**config.mk**
```make
export PLATFORM = asap7
export DESIGN_NAME = l1_mem_bridge_flat
export DESIGN_NICKNAME = d
export VERILOG_FILES = /design/src/rtl/l1_mem_bridge_if.sv /design/src/rtl/l1_mem_bridge.sv /design/src/flat_wrapper.sv
export SDC_FILE = /design/constraint.sdc
export NUM_CORES = 1
export LEC_CHECK = 0
export BUFFER_PORTS_ARGS = -buffer_cell BUFx4_ASAP7_75t_R
export CORE_ASPECT_RATIO = 0.75
export CORE_UTILIZATION = 55
export CORNER = WC
export CTS_CLUSTER_DIAMETER = 50
export CTS_CLUSTER_SIZE = 16
export DETAILED_ROUTE_END_ITERATION = 16
export PLACE_DENSITY = 0.81
export SKIP_CTS_REPAIR_TIMING = 1
export SYNTH_ARGS = -nofsm -noshare
export SYNTH_HDL_FRONTEND = slang
export SYNTH_SLANG_ARGS = --single-unit
export TNS_END_PERCENT = 50
```
**constraint.sdc**
```tcl
# times in ps, capacitances in fF
create_clock -name sys_clk -period 446 [get_ports sys_clk]
set_input_delay 22.3 -clock sys_clk [delete_from_list [all_inputs] [get_ports sys_clk]]
set_output_delay 22.3 -clock sys_clk [all_outputs]
set_load 0.5 [all_outputs]
```
**src/rtl/l1_mem_bridge_if.sv**
```systemverilog
// rtl/l1_mem_bridge_if.sv - L1 request/response and memory command bus bundle
// The master modport is the bridge; the slave modport is the L1 plus memory side.
interface l1_mem_bridge_if;
  logic [26:0]  req_addr;
  logic [127:0] req_data;
  logic         req_rw;
  logic         req_valid;
  logic [127:0] resp_data;
  logic         resp_ready;
  logic         err_overflow;
  logic         init_calib_complete;
  logic [26:0]  app_addr;
  logic [2:0]   app_cmd;
  logic         app_en;
  logic         app_rdy;
  logic [127:0] app_wdf_data;
  logic         app_wdf_wren;
  logic         app_wdf_end;
  logic         app_wdf_rdy;
  logic [127:0] app_rd_data;
  logic         app_rd_data_valid;

  modport master (
    input  req_addr, req_data, req_rw, req_valid,
    input  init_calib_complete, app_rdy, app_wdf_rdy, app_rd_data, app_rd_data_valid,
    output resp_data, resp_ready, err_overflow,
    output app_addr, app_cmd, app_en, app_wdf_data, app_wdf_wren, app_wdf_end
  );

  modport slave (
    output req_addr, req_data, req_rw, req_valid,
    output init_calib_complete, app_rdy, app_wdf_rdy, app_rd_data, app_rd_data_valid,
    input  resp_data, resp_ready, err_overflow,
    input  app_addr, app_cmd, app_en, app_wdf_data, app_wdf_wren, app_wdf_end
  );
endinterface

```
**src/rtl/l1_mem_bridge.sv**
```systemverilog
// rtl/l1_mem_bridge.sv - L1 line fill / write-back bridge to a memory command port
// Requests land in a 2-entry FIFO and are serviced one at a time in arrival order.
module l1_mem_bridge (
  input  logic           sys_clk,
  input  logic           rstn,
  l1_mem_bridge_if.master bus
);

  typedef enum logic [1:0] {IDLE, WR_ISSUE, RD_ISSUE, RD_WAIT} state_t;

  state_t        state, state_n;

  logic [23:0]   q_addr [2];
  logic [127:0]  q_data [2];
  logic          q_rw   [2];
  logic          wr_ptr, rd_ptr;
  logic [1:0]    count;
  logic          push_ok, pop;

  logic [26:0]   app_addr_r;
  logic [2:0]    app_cmd_r;
  logic [127:0]  app_wdf_data_r;
  logic          cmd_pend, data_pend;
  logic          app_en_c, wren_c;
  logic [127:0]  resp_data_r;
  logic          resp_ready_r;
  logic          overflow_r;

  assign pop     = (state == IDLE) && (count != 2'd0) && bus.init_calib_complete;
  // A full FIFO still takes a push when the head leaves in the same cycle.
  assign push_ok = bus.req_valid && ((count != 2'd2) || pop);

  always_ff @(posedge sys_clk) begin
    if (push_ok) begin
      q_addr[wr_ptr] <= bus.req_addr[26:3];
      q_data[wr_ptr] <= bus.req_data;
      q_rw[wr_ptr]   <= bus.req_rw;
    end
  end

  always_ff @(posedge sys_clk or negedge rstn) begin
    if (!rstn) begin
      wr_ptr     <= 1'b0;
      rd_ptr     <= 1'b0;
      count      <= 2'd0;
      overflow_r <= 1'b0;
    end else begin
      if (push_ok) wr_ptr <= ~wr_ptr;
      if (pop)     rd_ptr <= ~rd_ptr;
      case ({push_ok, pop})
        2'b10:   count <= count + 2'd1;
        2'b01:   count <= count - 2'd1;
        default: count <= count;
      endcase
      if (bus.req_valid && !push_ok) overflow_r <= 1'b1;
    end
  end

  always_ff @(posedge sys_clk or negedge rstn) begin
    if (!rstn) state <= IDLE;
    else       state <= state_n;
  end

  always_comb begin
    state_n  = state;
    app_en_c = 1'b0;
    wren_c   = 1'b0;
    case (state)
      IDLE: begin
        if (pop) state_n = q_rw[rd_ptr] ? WR_ISSUE : RD_ISSUE;
      end
      WR_ISSUE: begin
        app_en_c = cmd_pend;
        wren_c   = data_pend;
        // Command and data finish independently; leave once neither is outstanding.
        if ((!cmd_pend || bus.app_rdy) && (!data_pend || bus.app_wdf_rdy)) state_n = IDLE;
      end
      RD_ISSUE: begin
        app_en_c = 1'b1;
        if (bus.app_rdy) state_n = RD_WAIT;
      end
      RD_WAIT: begin
        if (bus.app_rd_data_valid) state_n = IDLE;
      end
      default: state_n = IDLE;
    endcase
  end

  always_ff @(posedge sys_clk or negedge rstn) begin
    if (!rstn) begin
      app_addr_r     <= 27'd0;
      app_cmd_r      <= 3'd0;
      app_wdf_data_r <= 128'd0;
      cmd_pend       <= 1'b0;
      data_pend      <= 1'b0;
      resp_data_r    <= 128'd0;
      resp_ready_r   <= 1'b0;
    end else begin
      resp_ready_r <= 1'b0;
      if (pop) begin
        app_addr_r <= {q_addr[rd_ptr], 3'b000};
        app_cmd_r  <= q_rw[rd_ptr] ? 3'b000 : 3'b001;
        cmd_pend   <= q_rw[rd_ptr];
        data_pend  <= q_rw[rd_ptr];
        if (q_rw[rd_ptr]) app_wdf_data_r <= q_data[rd_ptr];
      end
      if (app_en_c && bus.app_rdy && (state == WR_ISSUE)) cmd_pend  <= 1'b0;
      if (wren_c && bus.app_wdf_rdy)                      data_pend <= 1'b0;
      if ((state == RD_WAIT) && bus.app_rd_data_valid) begin
        resp_data_r  <= bus.app_rd_data;
        resp_ready_r <= 1'b1;
      end
    end
  end

  assign bus.app_addr     = app_addr_r;
  assign bus.app_cmd      = app_cmd_r;
  assign bus.app_en       = app_en_c;
  assign bus.app_wdf_data = app_wdf_data_r;
  assign bus.app_wdf_wren = wren_c;
  assign bus.app_wdf_end  = wren_c;
  assign bus.resp_data    = resp_data_r;
  assign bus.resp_ready   = resp_ready_r;
  assign bus.err_overflow = overflow_r;

endmodule

```
**src/flat_wrapper.sv**
```systemverilog
// flat-port wrapper written by rule: the top's interface ports become plain ports
module l1_mem_bridge_flat 
  (sys_clk, rstn, bus_req_addr, bus_req_data, bus_req_rw, bus_req_valid, bus_init_calib_complete, bus_app_rdy, bus_app_wdf_rdy, bus_app_rd_data, bus_app_rd_data_valid, bus_resp_data, bus_resp_ready, bus_err_overflow, bus_app_addr, bus_app_cmd, bus_app_en, bus_app_wdf_data, bus_app_wdf_wren, bus_app_wdf_end);
  l1_mem_bridge_if bus_i ();
  input  logic sys_clk;
  input  logic rstn;
  input wire logic [$bits(bus_i.req_addr)-1:0] bus_req_addr;
  input wire logic [$bits(bus_i.req_data)-1:0] bus_req_data;
  input wire logic [$bits(bus_i.req_rw)-1:0] bus_req_rw;
  input wire logic [$bits(bus_i.req_valid)-1:0] bus_req_valid;
  input wire logic [$bits(bus_i.init_calib_complete)-1:0] bus_init_calib_complete;
  input wire logic [$bits(bus_i.app_rdy)-1:0] bus_app_rdy;
  input wire logic [$bits(bus_i.app_wdf_rdy)-1:0] bus_app_wdf_rdy;
  input wire logic [$bits(bus_i.app_rd_data)-1:0] bus_app_rd_data;
  input wire logic [$bits(bus_i.app_rd_data_valid)-1:0] bus_app_rd_data_valid;
  output wire logic [$bits(bus_i.resp_data)-1:0] bus_resp_data;
  output wire logic [$bits(bus_i.resp_ready)-1:0] bus_resp_ready;
  output wire logic [$bits(bus_i.err_overflow)-1:0] bus_err_overflow;
  output wire logic [$bits(bus_i.app_addr)-1:0] bus_app_addr;
  output wire logic [$bits(bus_i.app_cmd)-1:0] bus_app_cmd;
  output wire logic [$bits(bus_i.app_en)-1:0] bus_app_en;
  output wire logic [$bits(bus_i.app_wdf_data)-1:0] bus_app_wdf_data;
  output wire logic [$bits(bus_i.app_wdf_wren)-1:0] bus_app_wdf_wren;
  output wire logic [$bits(bus_i.app_wdf_end)-1:0] bus_app_wdf_end;
  assign bus_i.req_addr = bus_req_addr;
  assign bus_i.req_data = bus_req_data;
  assign bus_i.req_rw = bus_req_rw;
  assign bus_i.req_valid = bus_req_valid;
  assign bus_i.init_calib_complete = bus_init_calib_complete;
  assign bus_i.app_rdy = bus_app_rdy;
  assign bus_i.app_wdf_rdy = bus_app_wdf_rdy;
  assign bus_i.app_rd_data = bus_app_rd_data;
  assign bus_i.app_rd_data_valid = bus_app_rd_data_valid;
  assign bus_resp_data = bus_i.resp_data;
  assign bus_resp_ready = bus_i.resp_ready;
  assign bus_err_overflow = bus_i.err_overflow;
  assign bus_app_addr = bus_i.app_addr;
  assign bus_app_cmd = bus_i.app_cmd;
  assign bus_app_en = bus_i.app_en;
  assign bus_app_wdf_data = bus_i.app_wdf_data;
  assign bus_app_wdf_wren = bus_i.app_wdf_wren;
  assign bus_app_wdf_end = bus_i.app_wdf_end;
  l1_mem_bridge u_core (.sys_clk(sys_clk), .rstn(rstn), .bus(bus_i));
endmodule
```
# After elaboration in Yosys (flattened, before gate mapping)
# Memories as Yosys holds them, arrays and structs flattened. A register that Yosys moved wholly into a read port is not among the register bits.
# Index checks and enable logic that the tools add are counted.
[word_totals]
register_bits = 141
ramBits = 306
in_bits = 291
out_inout_bits = 291
wordCells = 67
memories = 3
[op_classes]
n_addsub = 2
eq_ne = 10
n_mux = 16
n_bitwise = 2
reduce_logical = 24
[mem_list]
columns = ["name", "words", "width", "rd", "rd_ports_with_merged_regs", "write_ports", "line", "text"]
rows = [
  ["u_core.q_data", 2, 128, 1, 1, 1, "l1_mem_bridge.sv:14", "logic [127:0] q_data [2];"],
  ["u_core.q_addr", 2, 24, 1, 1, 1, "l1_mem_bridge.sv:13", "logic [23:0] q_addr [2];"],
  ["u_core.q_rw", 2, 1, 1, 0, 1, "l1_mem_bridge.sv:15", "logic q_rw [2];"],
]
[ops]
columns = ["cell", "n"]
rows = [
  ["$mux 2", 5],
  ["$logic_and 1x1->1", 9],
  ["$mux 1", 8],
  ["$pmux 2 s4", 1],
  ["$reduce_bool 2->1", 4],
  ["$eq 2x2->1 const B", 3],
  ["$ne 2x2->1 const B", 3],
  ["$logic_not 1->1", 5],
  ["$eq 2x1->1 const B", 2],
  ["$ne 2x1->1 const B", 2],
  ["$pmux 2 s2", 1],
  ["$reduce_and 4->1", 1],
  ["$logic_or 1x1->1", 3],
  ["$add 2x1->2 const B", 1],
  ["$logic_not 2->1", 1],
  ["$not 1->1", 2],
  ["$pmux 1 s2", 1],
  ["$reduce_and 2->1", 1],
  ["$sub 2x1->2 const B", 1],
]

# Longest topological paths before layout
# Gate-level depths: netlist (run 1).
[depth]
word_depth = 7
ltp_mapped = 8
ltp_nobuf = 5

# Least setup slack after synthesis (run 1)
# OpenSTA, ideal clock, no wires.
[synth_path]
path_type = "reg2reg"
from = "reg u_core.count[0]"
to = "reg u_core.app_wdf_data_r[0] (netlist: u_core.bus.app_wdf_data[0]), read port of u_core.q_data"
setup_ps = 34.0
arrival_time_ps = 389.6
required_time_ps = 412.0
slack_ps = 22.4
path_stages_with_launch = 7
path_buffers = 2
synth_period_minus_slack_ps = 423.6
path_cell_list = "DFFASRHQNx1 NAND2x1 NAND2x2 OR2x2 BUFx2 BUFx2 AO21x2"
[synth_between]
elab_chain_cells = 4
[synth_rtl]
columns = ["item", "line", "text"]
rows = [
  ["start: declaration", "l1_mem_bridge.sv:17", "logic [1:0] count;"],
  ["start signal: assignment", "l1_mem_bridge.sv:51", "2'b10: count <= count + 2'd1;"],
  ["start signal: assignment", "l1_mem_bridge.sv:52", "2'b01: count <= count - 2'd1;"],
  ["start signal: assignment", "l1_mem_bridge.sv:53", "default: count <= count;"],
  ["$reduce_bool 2->1", "l1_mem_bridge.sv:29", "assign pop = (state == IDLE) && (count != 2'd0) && bus.init_calib_complete;"],
  ["$logic_and 1x1->1 (2 in a row)", "l1_mem_bridge.sv:29", ""],
  ["$reduce_and 2->1 (no source line)", "n/a", ""],
  ["end: declaration", "l1_mem_bridge.sv:22", "logic [127:0] app_wdf_data_r;"],
]
# Every way passes these cells.
# A chain may end at the register's enable or synchronous reset.

# Final worst setup path (run 1)
[layout_path]
from = "reg u_core.state[0]"
to = "mem u_core.q_data[1][3]"
[layout_between]
elab_chain_cells = 7
[layout_rtl]
columns = ["item", "line", "text"]
rows = [
  ["start: declaration", "l1_mem_bridge.sv:11", "state_t state, state_n;"],
  ["start signal: assignment", "l1_mem_bridge.sv:61", "else state <= state_n;"],
  ["$logic_not 2->1", "l1_mem_bridge.sv:29", ""],
  ["$logic_and 1x1->1 (2 in a row)", "l1_mem_bridge.sv:29", ""],
  ["$logic_or 1x1->1", "l1_mem_bridge.sv:31", "assign push_ok = bus.req_valid && ((count != 2'd2) || pop);"],
  ["$logic_and 1x1->1", "l1_mem_bridge.sv:31", ""],
  ["$mux 1", "l1_mem_bridge.sv:34", "if (push_ok) begin"],
  ["$mux 1 (not written as such)", "l1_mem_bridge.sv:36", "q_data[wr_ptr] <= bus.req_data;"],
  ["end: declaration", "l1_mem_bridge.sv:14", ""],
]
# Every way passes these cells.

==> results of run 1 <==
[path summary, 6_finish.rpt]
| kind | end | slack, ps | depth (start not counted) |
|---|---|---|---|
| setup / recovery | u_core.q_data[1][3]$_DFFE_PP_ | 7 | 7 |
| hold / removal | u_core.q_data[1][98]$_DFFE_PP_ | -69 | 2 |
| setup reg to reg | u_core.q_data[1][3]$_DFFE_PP_ | 7 | 7 |
| hold reg to reg | u_core.bus.err_overflow$_DFFE_PN0P_ | 98 | 2 |
| max in group asynchronous | u_core.bus.app_addr[21]$_DFFE_PN0P_ | 195 | 8 |
| min in group asynchronous | u_core.bus.app_wdf_data[15]$_DFFE_PN0P_ | 25 | 6 |
[power by group]
group          internal (mW)  leakage [nW]  switching [mW]
clock                  0.560           332           0.449
combinational           1.63          3650            1.27
sequential              2.32          1610           0.418
[layout make-up]
class / count / area [µm²]
clock buffers: 76 / 15.7
clock inverters: 3 / 0.846
fillers: 2300 / 141
inverters: 444 / 19.5
multi-input cells: 1372 / 127
flip-flops and latches: 597 / 200
well taps: 203 / 5.92
tie cells: 296 / 12.9
repair buffers: 1410 / 124
[metrics by stage]
stage / power [mW] / TNS (ps)
2_1_floorplan: 4.59 / 0
3_3_place_gp: 5.36 / 0
3_5_place_dp: 5.43 / 0
4_1_cts: 6.42 / -105
5_1_grt: 6.85 / -18.4
6_report: 6.66 / 0
[logic make-up (layout without fill, tap and decap cells)]
group           count (synthesis)  count (layout)
xor+xnor                        3               3
flops                         597             597
compound gates                756             756
other cells                     2             296
simple gates                  613             613
buf+inv                       615            1933
[synthesized netlist by cell type, drive strengths merged (2+ instances only)]
library cell,instances
DFFHQN,306
BUF,171
OA21,4
OR3,5
AO21,592
INV,444
AND3,8
OAI21,4
AND2,3
NOR2,436
NAND2,158
OR4,2
OA211,155
XNOR2,3
DFFASRHQN,291
[sequential cells by signal (all words and copies together), names as in the netlist]
| signal | flops |
|---|---|
| u_core.count | 2 |
| u_core.bus.err_overflow | 1 |
| u_core.cmd_pend | 1 |
| u_core.bus.resp_ready | 1 |
| u_core.q_rw | 2 |
| u_core.bus.app_wdf_data | 128 |
| u_core.bus.resp_data | 128 |
| u_core.bus.app_cmd | 1 |
| u_core.rd_ptr | 1 |
| u_core.q_addr | 48 |
| u_core.data_pend | 1 |
| u_core.state | 2 |
| u_core.wr_ptr | 1 |
| u_core.q_data | 256 |
| u_core.bus.app_addr | 24 |
[metal layers]
layer	vias to the layer above	GRT usage, %
M4	454	5.85
M6	2	0
M3	2844	25.8
M1	11000	-
M5	10	3.46
M7	-	0
M2	15800	28.2
==> flow_metrics.tcl, run 1 <==
set metrics [dict create \
    overflow 0 \
    first_global_vias 23300 \
    synth_top_area_share_pct 30.5 \
    hold_viol 175 \
    antenna_cells 0 \
    path_buf_inv 3 \
    dpl.hpwl_mm 6.23 \
    vdd_drop_max_v 0.00586 \
    crit_required_ps 555 \
    max_freq_ghz 2.28 \
    post-route-drc-count 0 \
    rr_startpoint "u_core.state[0]$_DFFE_PN0P_" \
    top_layer "M7" \
    path_cells "BUFx2 > AND3x4 > OA211x2 > BUFx6f > BUFx6f > NOR2x1 > AO21x1" \
    drv_cap 0 \
    nets 4455 \
    die_h_um 24.2 \
    area_growth_syn_to_layout_pct 39.8 \
    root_buffer "BUFx8" \
    avgSynthCellArea_um2 0.140 \
    timing.final.crit_share_pct 98.4 \
    start_util_pct 55.9 \
    cts_tree "done" \
    cp-startpoint "u_core.state[0]$_DFFE_PN0P_" \
    power_density_nw_per_um2 13200 \
    utilization_pct 78.2 \
    status "complete, but fails checks" \
    grt_first_pass_wirelength_mm 12.7 \
    synthAdderAreaFrac_pct 0 \
    grt_max_degree 73 \
    final-setup-viol-count 0 \
    relSlewSlack_pct 51.0 \
    period_needed_ps 439 \
    cts_sinks 597 \
    path_class "register to register" \
    pre_cts_ws_ps 22.2 \
    synth-compound-area-share_pct 20.0 \
    critPathMaxFanout 30 \
    ctsHtreeMaxLevel 2 \
    drv_slew 0 \
    routabilityCongestion 0.577 \
    track_usage_pct 12.8 \
    dpl_cell_area_um2 434 \
    yosys_register_bits 597 \
    synth-simple-area-share_pct 14.9 \
    synthArstFlopShare_pct 48.7 \
    pin_count 582 \
    postSynthCellCount 2586 \
    crit_path_end_kind "register" \
    num_rows 81 \
    insertion_delay_ps 140 \
    drtAntennaViolNets 0 \
    wl_m2_mm 3.05 \
    clk_path_buf_depth 3 \
    worst_slew_pin_slew_ps 157 \
    hp-class "primary input to register" \
    port_buffers 573 \
    synth_xor_area_share_pct 0.133 \
    crit_top_cell "BUFx6f" \
    hold_ws_ps -68.7 \
    synth_warnings 1 \
    cpPeakStageDelay_ps 94 \
    cp_slowest_cell "DFFASRHQNx1" \
    hold_path.startpoint "bus_req_data[98]" \
    cts_buffers 43 \
    path_clk_slew_ps 21 \
    layout_commonest_cell "BUFx2" \
    worstPathArrival_ps 548 \
    ys.flop_type "DFFHQNx1" \
    die_w_um 31.6 \
    synthDistinctLibCells 27 \
    dr.pass1.iters 4 \
    syn_area_um2 361 \
    instances_no_fill 4401 \
    placed_cells 3580 \
    critPathTopFamily "buffers and inverters" \
    fin_skew_ps 14.9 \
    wl_mm 10.2 \
    p_leak_nw 5600 \
    wire_per_inst_um 2.32 \
    wl_m3_mm 5.19 \
    ys_seq_area_share_pct 55.3 \
    synth_top_cell_by_area "DFFASRHQNx1" \
    drive_gt1_share_pct 41.9 \
    vias 30100 \
    yosys-top-cells-area "DFFASRHQNx1 (31%), DFFHQNx1 (25%), AO21x1 (12%), NOR2x1 (11%), INVx1 (5.4%)" \
    mostFrequentLayoutCells "BUFx2 (803), BUFx4 (569), AO21x1 (492)" \
    vias_per_cell 6.83 \
    fp.coreArea_um2 646 \
    drt-initial-drc-count 725 \
    dr_wl_m4_mm 1.54 \
    critPathLaunchType "register" \
    final_area_um2 505 \
    synth_comb_area_leader "compound AO/OA/AOI/OAI gates" \
    fp.dieArea_um2 764 \
    worst_slack_ps 7.07 \
    violations "hold timing" \
]
Note: power is estimated with default switching activity, not from simulation.
==> run 2: changes to the inputs <==
Settings changed: RECOVER_POWER from default to 25.
==> flow_metrics.tcl, run 2 (synthesis gave the netlist of run 1 again) <==
set metrics [dict create \
    timing.final.crit_share_pct 98.6 \
    track_usage_pct 12.8 \
    drv_slew 96 \
    wl_mm 10.2 \
    fin_skew_ps 15.2 \
    port_buffers 573 \
    drt-initial-drc-count 775 \
    grt_first_pass_wirelength_mm 12.7 \
    placed_cells 3580 \
    largest_register_ff_count 256 \
    layout_commonest_cell "BUFx2" \
    dpl.hpwl_mm 6.23 \
    dr.pass1.iters 4 \
    start_util_pct 55.9 \
    path_clk_slew_ps 21 \
    hold_viol 175 \
    drv_cap 0 \
    utilization_pct 78.1 \
    mostFrequentLayoutCells "BUFx2 (808), BUFx4 (569), AO21x1 (492)" \
    pin_count 582 \
    regMostFlops "u_core.q_data" \
    cp_slowest_cell "DFFASRHQNx1" \
    insertion_delay_ps 140 \
    hold_ws_ps -68.1 \
    clk_path_buf_depth 3 \
    netSwitchingFraction_pct 32.1 \
    cts_sinks 597 \
    routabilityCongestion 0.577 \
    p_seq_share_pct 41.2 \
    relSlewSlack_pct -9.19 \
    instances_no_fill 4401 \
    power_density_nw_per_um2 13200 \
    area_growth_syn_to_layout_pct 39.7 \
    overflow 0 \
    vias 30200 \
    antenna_cells 0 \
    p_clk_share_pct 15.2 \
    path_class "register to register" \
    period_needed_ps 440 \
    num_rows 81 \
    status "complete, but fails checks" \
    final-setup-viol-count 0 \
    wire_per_inst_um 2.32 \
    nets 4455 \
    p_leak_nw 5590 \
    drive_gt1_share_pct 41.9 \
    dpl_cell_area_um2 434 \
    max_freq_ghz 2.27 \
    cts_buffers 43 \
    root_buffer "BUFx8" \
    vdd_drop_max_v 0.00585 \
    violations "hold timing, slew limit" \
    die_h_um 24.2 \
    crit_path_end_kind "register" \
    critPathMaxFanout 24 \
    p_sw_mw 2.14 \
    hp-class "primary input to register" \
    fp.coreArea_um2 646 \
    die_w_um 31.6 \
    drtAntennaViolNets 0 \
    ctsHtreeMaxLevel 2 \
    internal_power_mw 4.51 \
    cpPeakStageDelay_ps 94 \
    worstPathArrival_ps 551 \
    first_global_vias 23300 \
    fp.dieArea_um2 764 \
    post-route-drc-count 0 \
    cts_tree "done" \
    final_area_um2 505 \
    worst_slew_pin_slew_ps 349 \
    grt_max_degree 73 \
    vias_per_cell 6.87 \
    crit_required_ps 557 \
    p_comb_share_pct 43.7 \
    critPathLaunchType "register" \
    path_cells "BUFx2 > AND3x4 > OA211x2 > BUFx6f > BUFx3 > NOR2x1 > AO21x1" \
]
[run 2: changes by cell type in the layout (fill, tap and decap cells not counted)]
cell,delta
BUFx2,+5
BUFx5,-2
BUFx6f,-2
BUFx12,-1
[run 2: worst max-delay path: cells and delay by family (launching register included)]
kind / cells / cell delay (ps)
buf+inv: 3 / 147
compound gates: 2 / 90
flops: 1 / 94
simple gates: 2 / 70
[run 2: worst paths after layout]
kind / slack [ps] / endpoint / cells past startpoint / from
min in group asynchronous: 60 / u_core.bus.app_wdf_data[118]$_DFFE_PN0P_ / 6 / rstn
max reg2reg: 6 / u_core.q_data[1][50]$_DFFE_PP_ / 7 / u_core.state[0]$_DFFE_PN0P_
min: -68 / u_core.q_data[1][98]$_DFFE_PP_ / 2 / bus_req_data[98]
max in group asynchronous: 177 / u_core.bus.app_addr[21]$_DFFE_PN0P_ / 8 / rstn
max: 6 / u_core.q_data[1][50]$_DFFE_PP_ / 7 / u_core.state[0]$_DFFE_PN0P_
min reg2reg: 98 / u_core.bus.err_overflow$_DFFE_PN0P_ / 2 / u_core.bus.err_overflow$_DFFE_PN0P_
[run 2: final cells by class]
cell class	count	area, µm²
Inverter	444	19.5
Sequential cell	597	200
Multi-Input combinational cell	1372	127
Clock buffer	76	15.7
Tie cell	296	12.9
Tap cell	203	5.92
Fill cell	2306	141
Clock inverter	3	0.846
Timing Repair Buffer	1410	123
[run 2: power groups by stage]
| stage | clock network [mW] | logic (mW) | registers [mW] |
|---|---|---|---|
| 2_1_floorplan | 0 | 1.88 | 2.70 |
| 3_3_place_gp | 0 | 2.63 | 2.73 |
| 3_5_place_dp | 0 | 2.68 | 2.75 |
| 4_1_cts | 1.01 | 2.69 | 2.72 |
| 5_1_grt | 1.05 | 3.03 | 2.77 |
| 6_report | 1.01 | 2.91 | 2.74 |
[run 2: metrics by stage]
step / setup TNS, ps / total power [mW] / hold WS, ps / setup WS, ps
floorplan: 0 / 4.59 / -5.95 / 22.4
CTS: -105 / 6.42 / -119 / -37.1
global route: -18.4 / 6.85 / -77.5 / -3.83
detailed placement: 0 / 5.43 / 39.5 / 22.2
finish: 0 / 6.66 / -68.1 / 6.28
global placement: 0 / 5.36 / 40.5 / 24.7
[run 2: per-layer routing]
layer / global-route usage, % / vias up / routed length (µm)
M7: 0 / - / 6
M6: 0 / 2 / 15
M5: 3.46 / 8 / 422
M4: 5.85 / 453 / 1550
M3: 25.8 / 2903 / 5200
M2: 28.2 / 15900 / 3030
M1: - / 11000 / -
==> run 3: changes to the inputs <==
Settings changed: ABC_AREA from default to 1, CORE_UTILIZATION 55 to 57, PLACE_DENSITY 0.81 to 0.82.
==> flow_metrics.tcl, run 3 <==
set metrics [dict create \
    status "complete, but fails checks" \
    violations "hold timing, slew limit" \
    nets 5020 \
    worst_slew_pin_slew_ps 474 \
    largest_register_ff_count 256 \
    first_global_vias 24900 \
    vdd_drop_max_v 0.00567 \
    drv_slew 115 \
    dpl.hpwl_mm 6.78 \
    synth_top_area_share_pct 27.4 \
    reg2reg_slack_ps 0.6 \
    vias_per_cell 6.72 \
    hold_ws_ps -63.7 \
    cts_sinks 597 \
    cts_tree "done" \
    pin_count 582 \
    post-route-drc-count 0 \
    synthArstFlopShare_pct 48.7 \
    dr.pass1.iters 6 \
    power_density_nw_per_um2 12500 \
    ys_seq_area_share_pct 49.6 \
    p_leak_nw 6010 \
    die_h_um 25.0 \
    critPathMaxFanout 24 \
    drv_cap 0 \
    crit_top_cell "BUFx6f" \
    routabilityCongestion 0.601 \
    worstPathArrival_ps 542 \
    die_w_um 32.7 \
    fp.dieArea_um2 817 \
    hp-class "primary input to register" \
    critPathLaunchType "register" \
    wl_mm 10.9 \
    setup_tns_ps 0 \
    syn_area_um2 402 \
    area_growth_syn_to_layout_pct 37.9 \
    drtAntennaViolNets 0 \
    num_rows 84 \
    start_util_pct 57.9 \
    port_buffers 573 \
    wire_per_inst_um 2.19 \
    pre_cts_ws_ps -7.34 \
    track_usage_pct 12.9 \
    period_needed_ps 445 \
    relSlewSlack_pct -48.3 \
    crit_path_end_kind "register" \
    hold_viol 134 \
    grt_max_degree 75 \
    path_buf_inv 4 \
    postSynthCellCount 3072 \
    synth_top_cell_by_area "DFFASRHQNx1" \
    yosys_register_bits 597 \
    critPathTopFamily "buffers and inverters" \
    path_cells "BUFx3 > BUFx2 > NOR2x1 > AND2x2 > BUFx6f > BUFx6f > AO21x1" \
    fin_skew_ps 13.4 \
    crit_required_ps 543 \
    path_class "register to register" \
    fp.coreArea_um2 694 \
    synthDistinctLibCells 24 \
    cpPeakStageDelay_ps 92 \
    synthTopCellsByCount "INVx1 (756), OAI21x1 (625), NOR2x1 (416), AO21x1 (413), DFFHQNx1 (306)" \
    fillers 2576 \
    path_clk_slew_ps 20 \
    ys.flop_type "DFFHQNx1" \
    cts_buffers 43 \
    clk_path_buf_depth 3 \
    antenna_cells 0 \
    yosys-top-cells-area "DFFASRHQNx1 (27%), DFFHQNx1 (22%), OAI21x1 (18%), NOR2x1 (9.1%), AO21x1 (9.0%)" \
    timing.final.crit_share_pct 99.9 \
    worst_slack_ps 0.562 \
    vias 33400 \
    final-setup-viol-count 0 \
    yosysMostFrequentCell "INVx1" \
    overflow 0 \
    ctsHtreeMaxLevel 2 \
    rsz0062_at_grt "yes" \
    regMostFlops "u_core.q_data" \
    max_freq_ghz 2.24 \
    drt-initial-drc-count 663 \
    mostFrequentLayoutCells "BUFx2 (910), INVx1 (753), OAI21x1 (625)" \
    synth_warnings 1 \
    cp_slowest_cell "DFFASRHQNx1" \
    drive_gt1_share_pct 34.0 \
    insertion_delay_ps 139 \
    avgSynthCellArea_um2 0.131 \
    grt_first_pass_wirelength_mm 13.5 \
    utilization_pct 79.8 \
    root_buffer "BUFx8" \
    layout_commonest_cell "BUFx2" \
]
## run 3: cells by family (layout without fill, tap and decap cells)
logic type,count (synthesis),in the layout,synth area share (%)
AOI/OAI and AO/OA,1069,1069,28.4
xor gates and xnor gates,2,2,0.0798
buffers and inverters,965,2363,12.2
DFF,597,597,49.6
other,2,296,0.0218
and+or+nand+nor,437,437,9.68
## run 3: worst paths after layout
check | from | to | cells past startpoint
min in group asynchronous | rstn | u_core.bus.app_wdf_data[73]$_DFFE_PN0P_ | 5
max in group asynchronous | rstn | u_core.bus.app_wdf_data[24]$_DFFE_PN0P_ | 5
max reg2reg | u_core.state[0]$_DFFE_PN0P_ | u_core.bus.resp_data[63]$_DFFE_PN0P_ | 7
min | bus_req_data[53] | u_core.q_data[1][53]$_DFFE_PP_ | 3
min reg2reg | u_core.bus.app_cmd[0]$_DFFE_PN0P_ | u_core.bus.app_cmd[0]$_DFFE_PN0P_ | 1
max | u_core.state[0]$_DFFE_PN0P_ | u_core.bus.resp_data[63]$_DFFE_PN0P_ | 7
## run 3: where the power goes
group	leakage, nW	internal, mW	switching [mW]
clock	328	0.550	0.454
sequential	1580	2.23	0.355
combinational	4110	1.56	1.78
total	6010	4.35	2.59
## run 3: metrics by stage
stage | instances | area (µm²) | total power [mW]
2_1_floorplan | 3366 | 416 | 4.89
3_5_place_dp | 4056 | 476 | 5.74
3_3_place_gp | 4056 | 476 | 5.69
5_1_grt | 4975 | 554 | 7.16
4_1_cts | 4136 | 492 | 6.72
6_report | 4975 | 554 | 6.94
## run 3: final cells by class
class,instances,area (µm²),share of cell area [%]
sequential,597,200,36.0
clock buffer,76,15.5,2.79
clock inverter,4,0.758,0.137
tap,211,6.15,1.11
multi-input combinational,1508,153,27.7
timing repair buffer,1524,133,24.0
tie,296,12.9,2.34
inverter,759,33.3,6.01
## run 3: worst reg2reg max path, stage by stage (launching register included)
cell and delay, ps:
DFFASRHQNx1 92, BUFx3 41, BUFx2 36, NOR2x1 23, AND2x2 53, BUFx6f 50
BUFx6f 60, AO21x1 48
## run 3: layer usage
metal | vias to the layer above | GRT usage (%) | wire (µm)
M3 | 2837 | 25.2 | 5630
M7 | - | 0 | 0
M5 | 6 | 3.24 | 429
M1 | 12400 | - | -
M2 | 17700 | 30.0 | 3280
M6 | 6 | 0.349 | 13
M4 | 502 | 5.15 | 1560
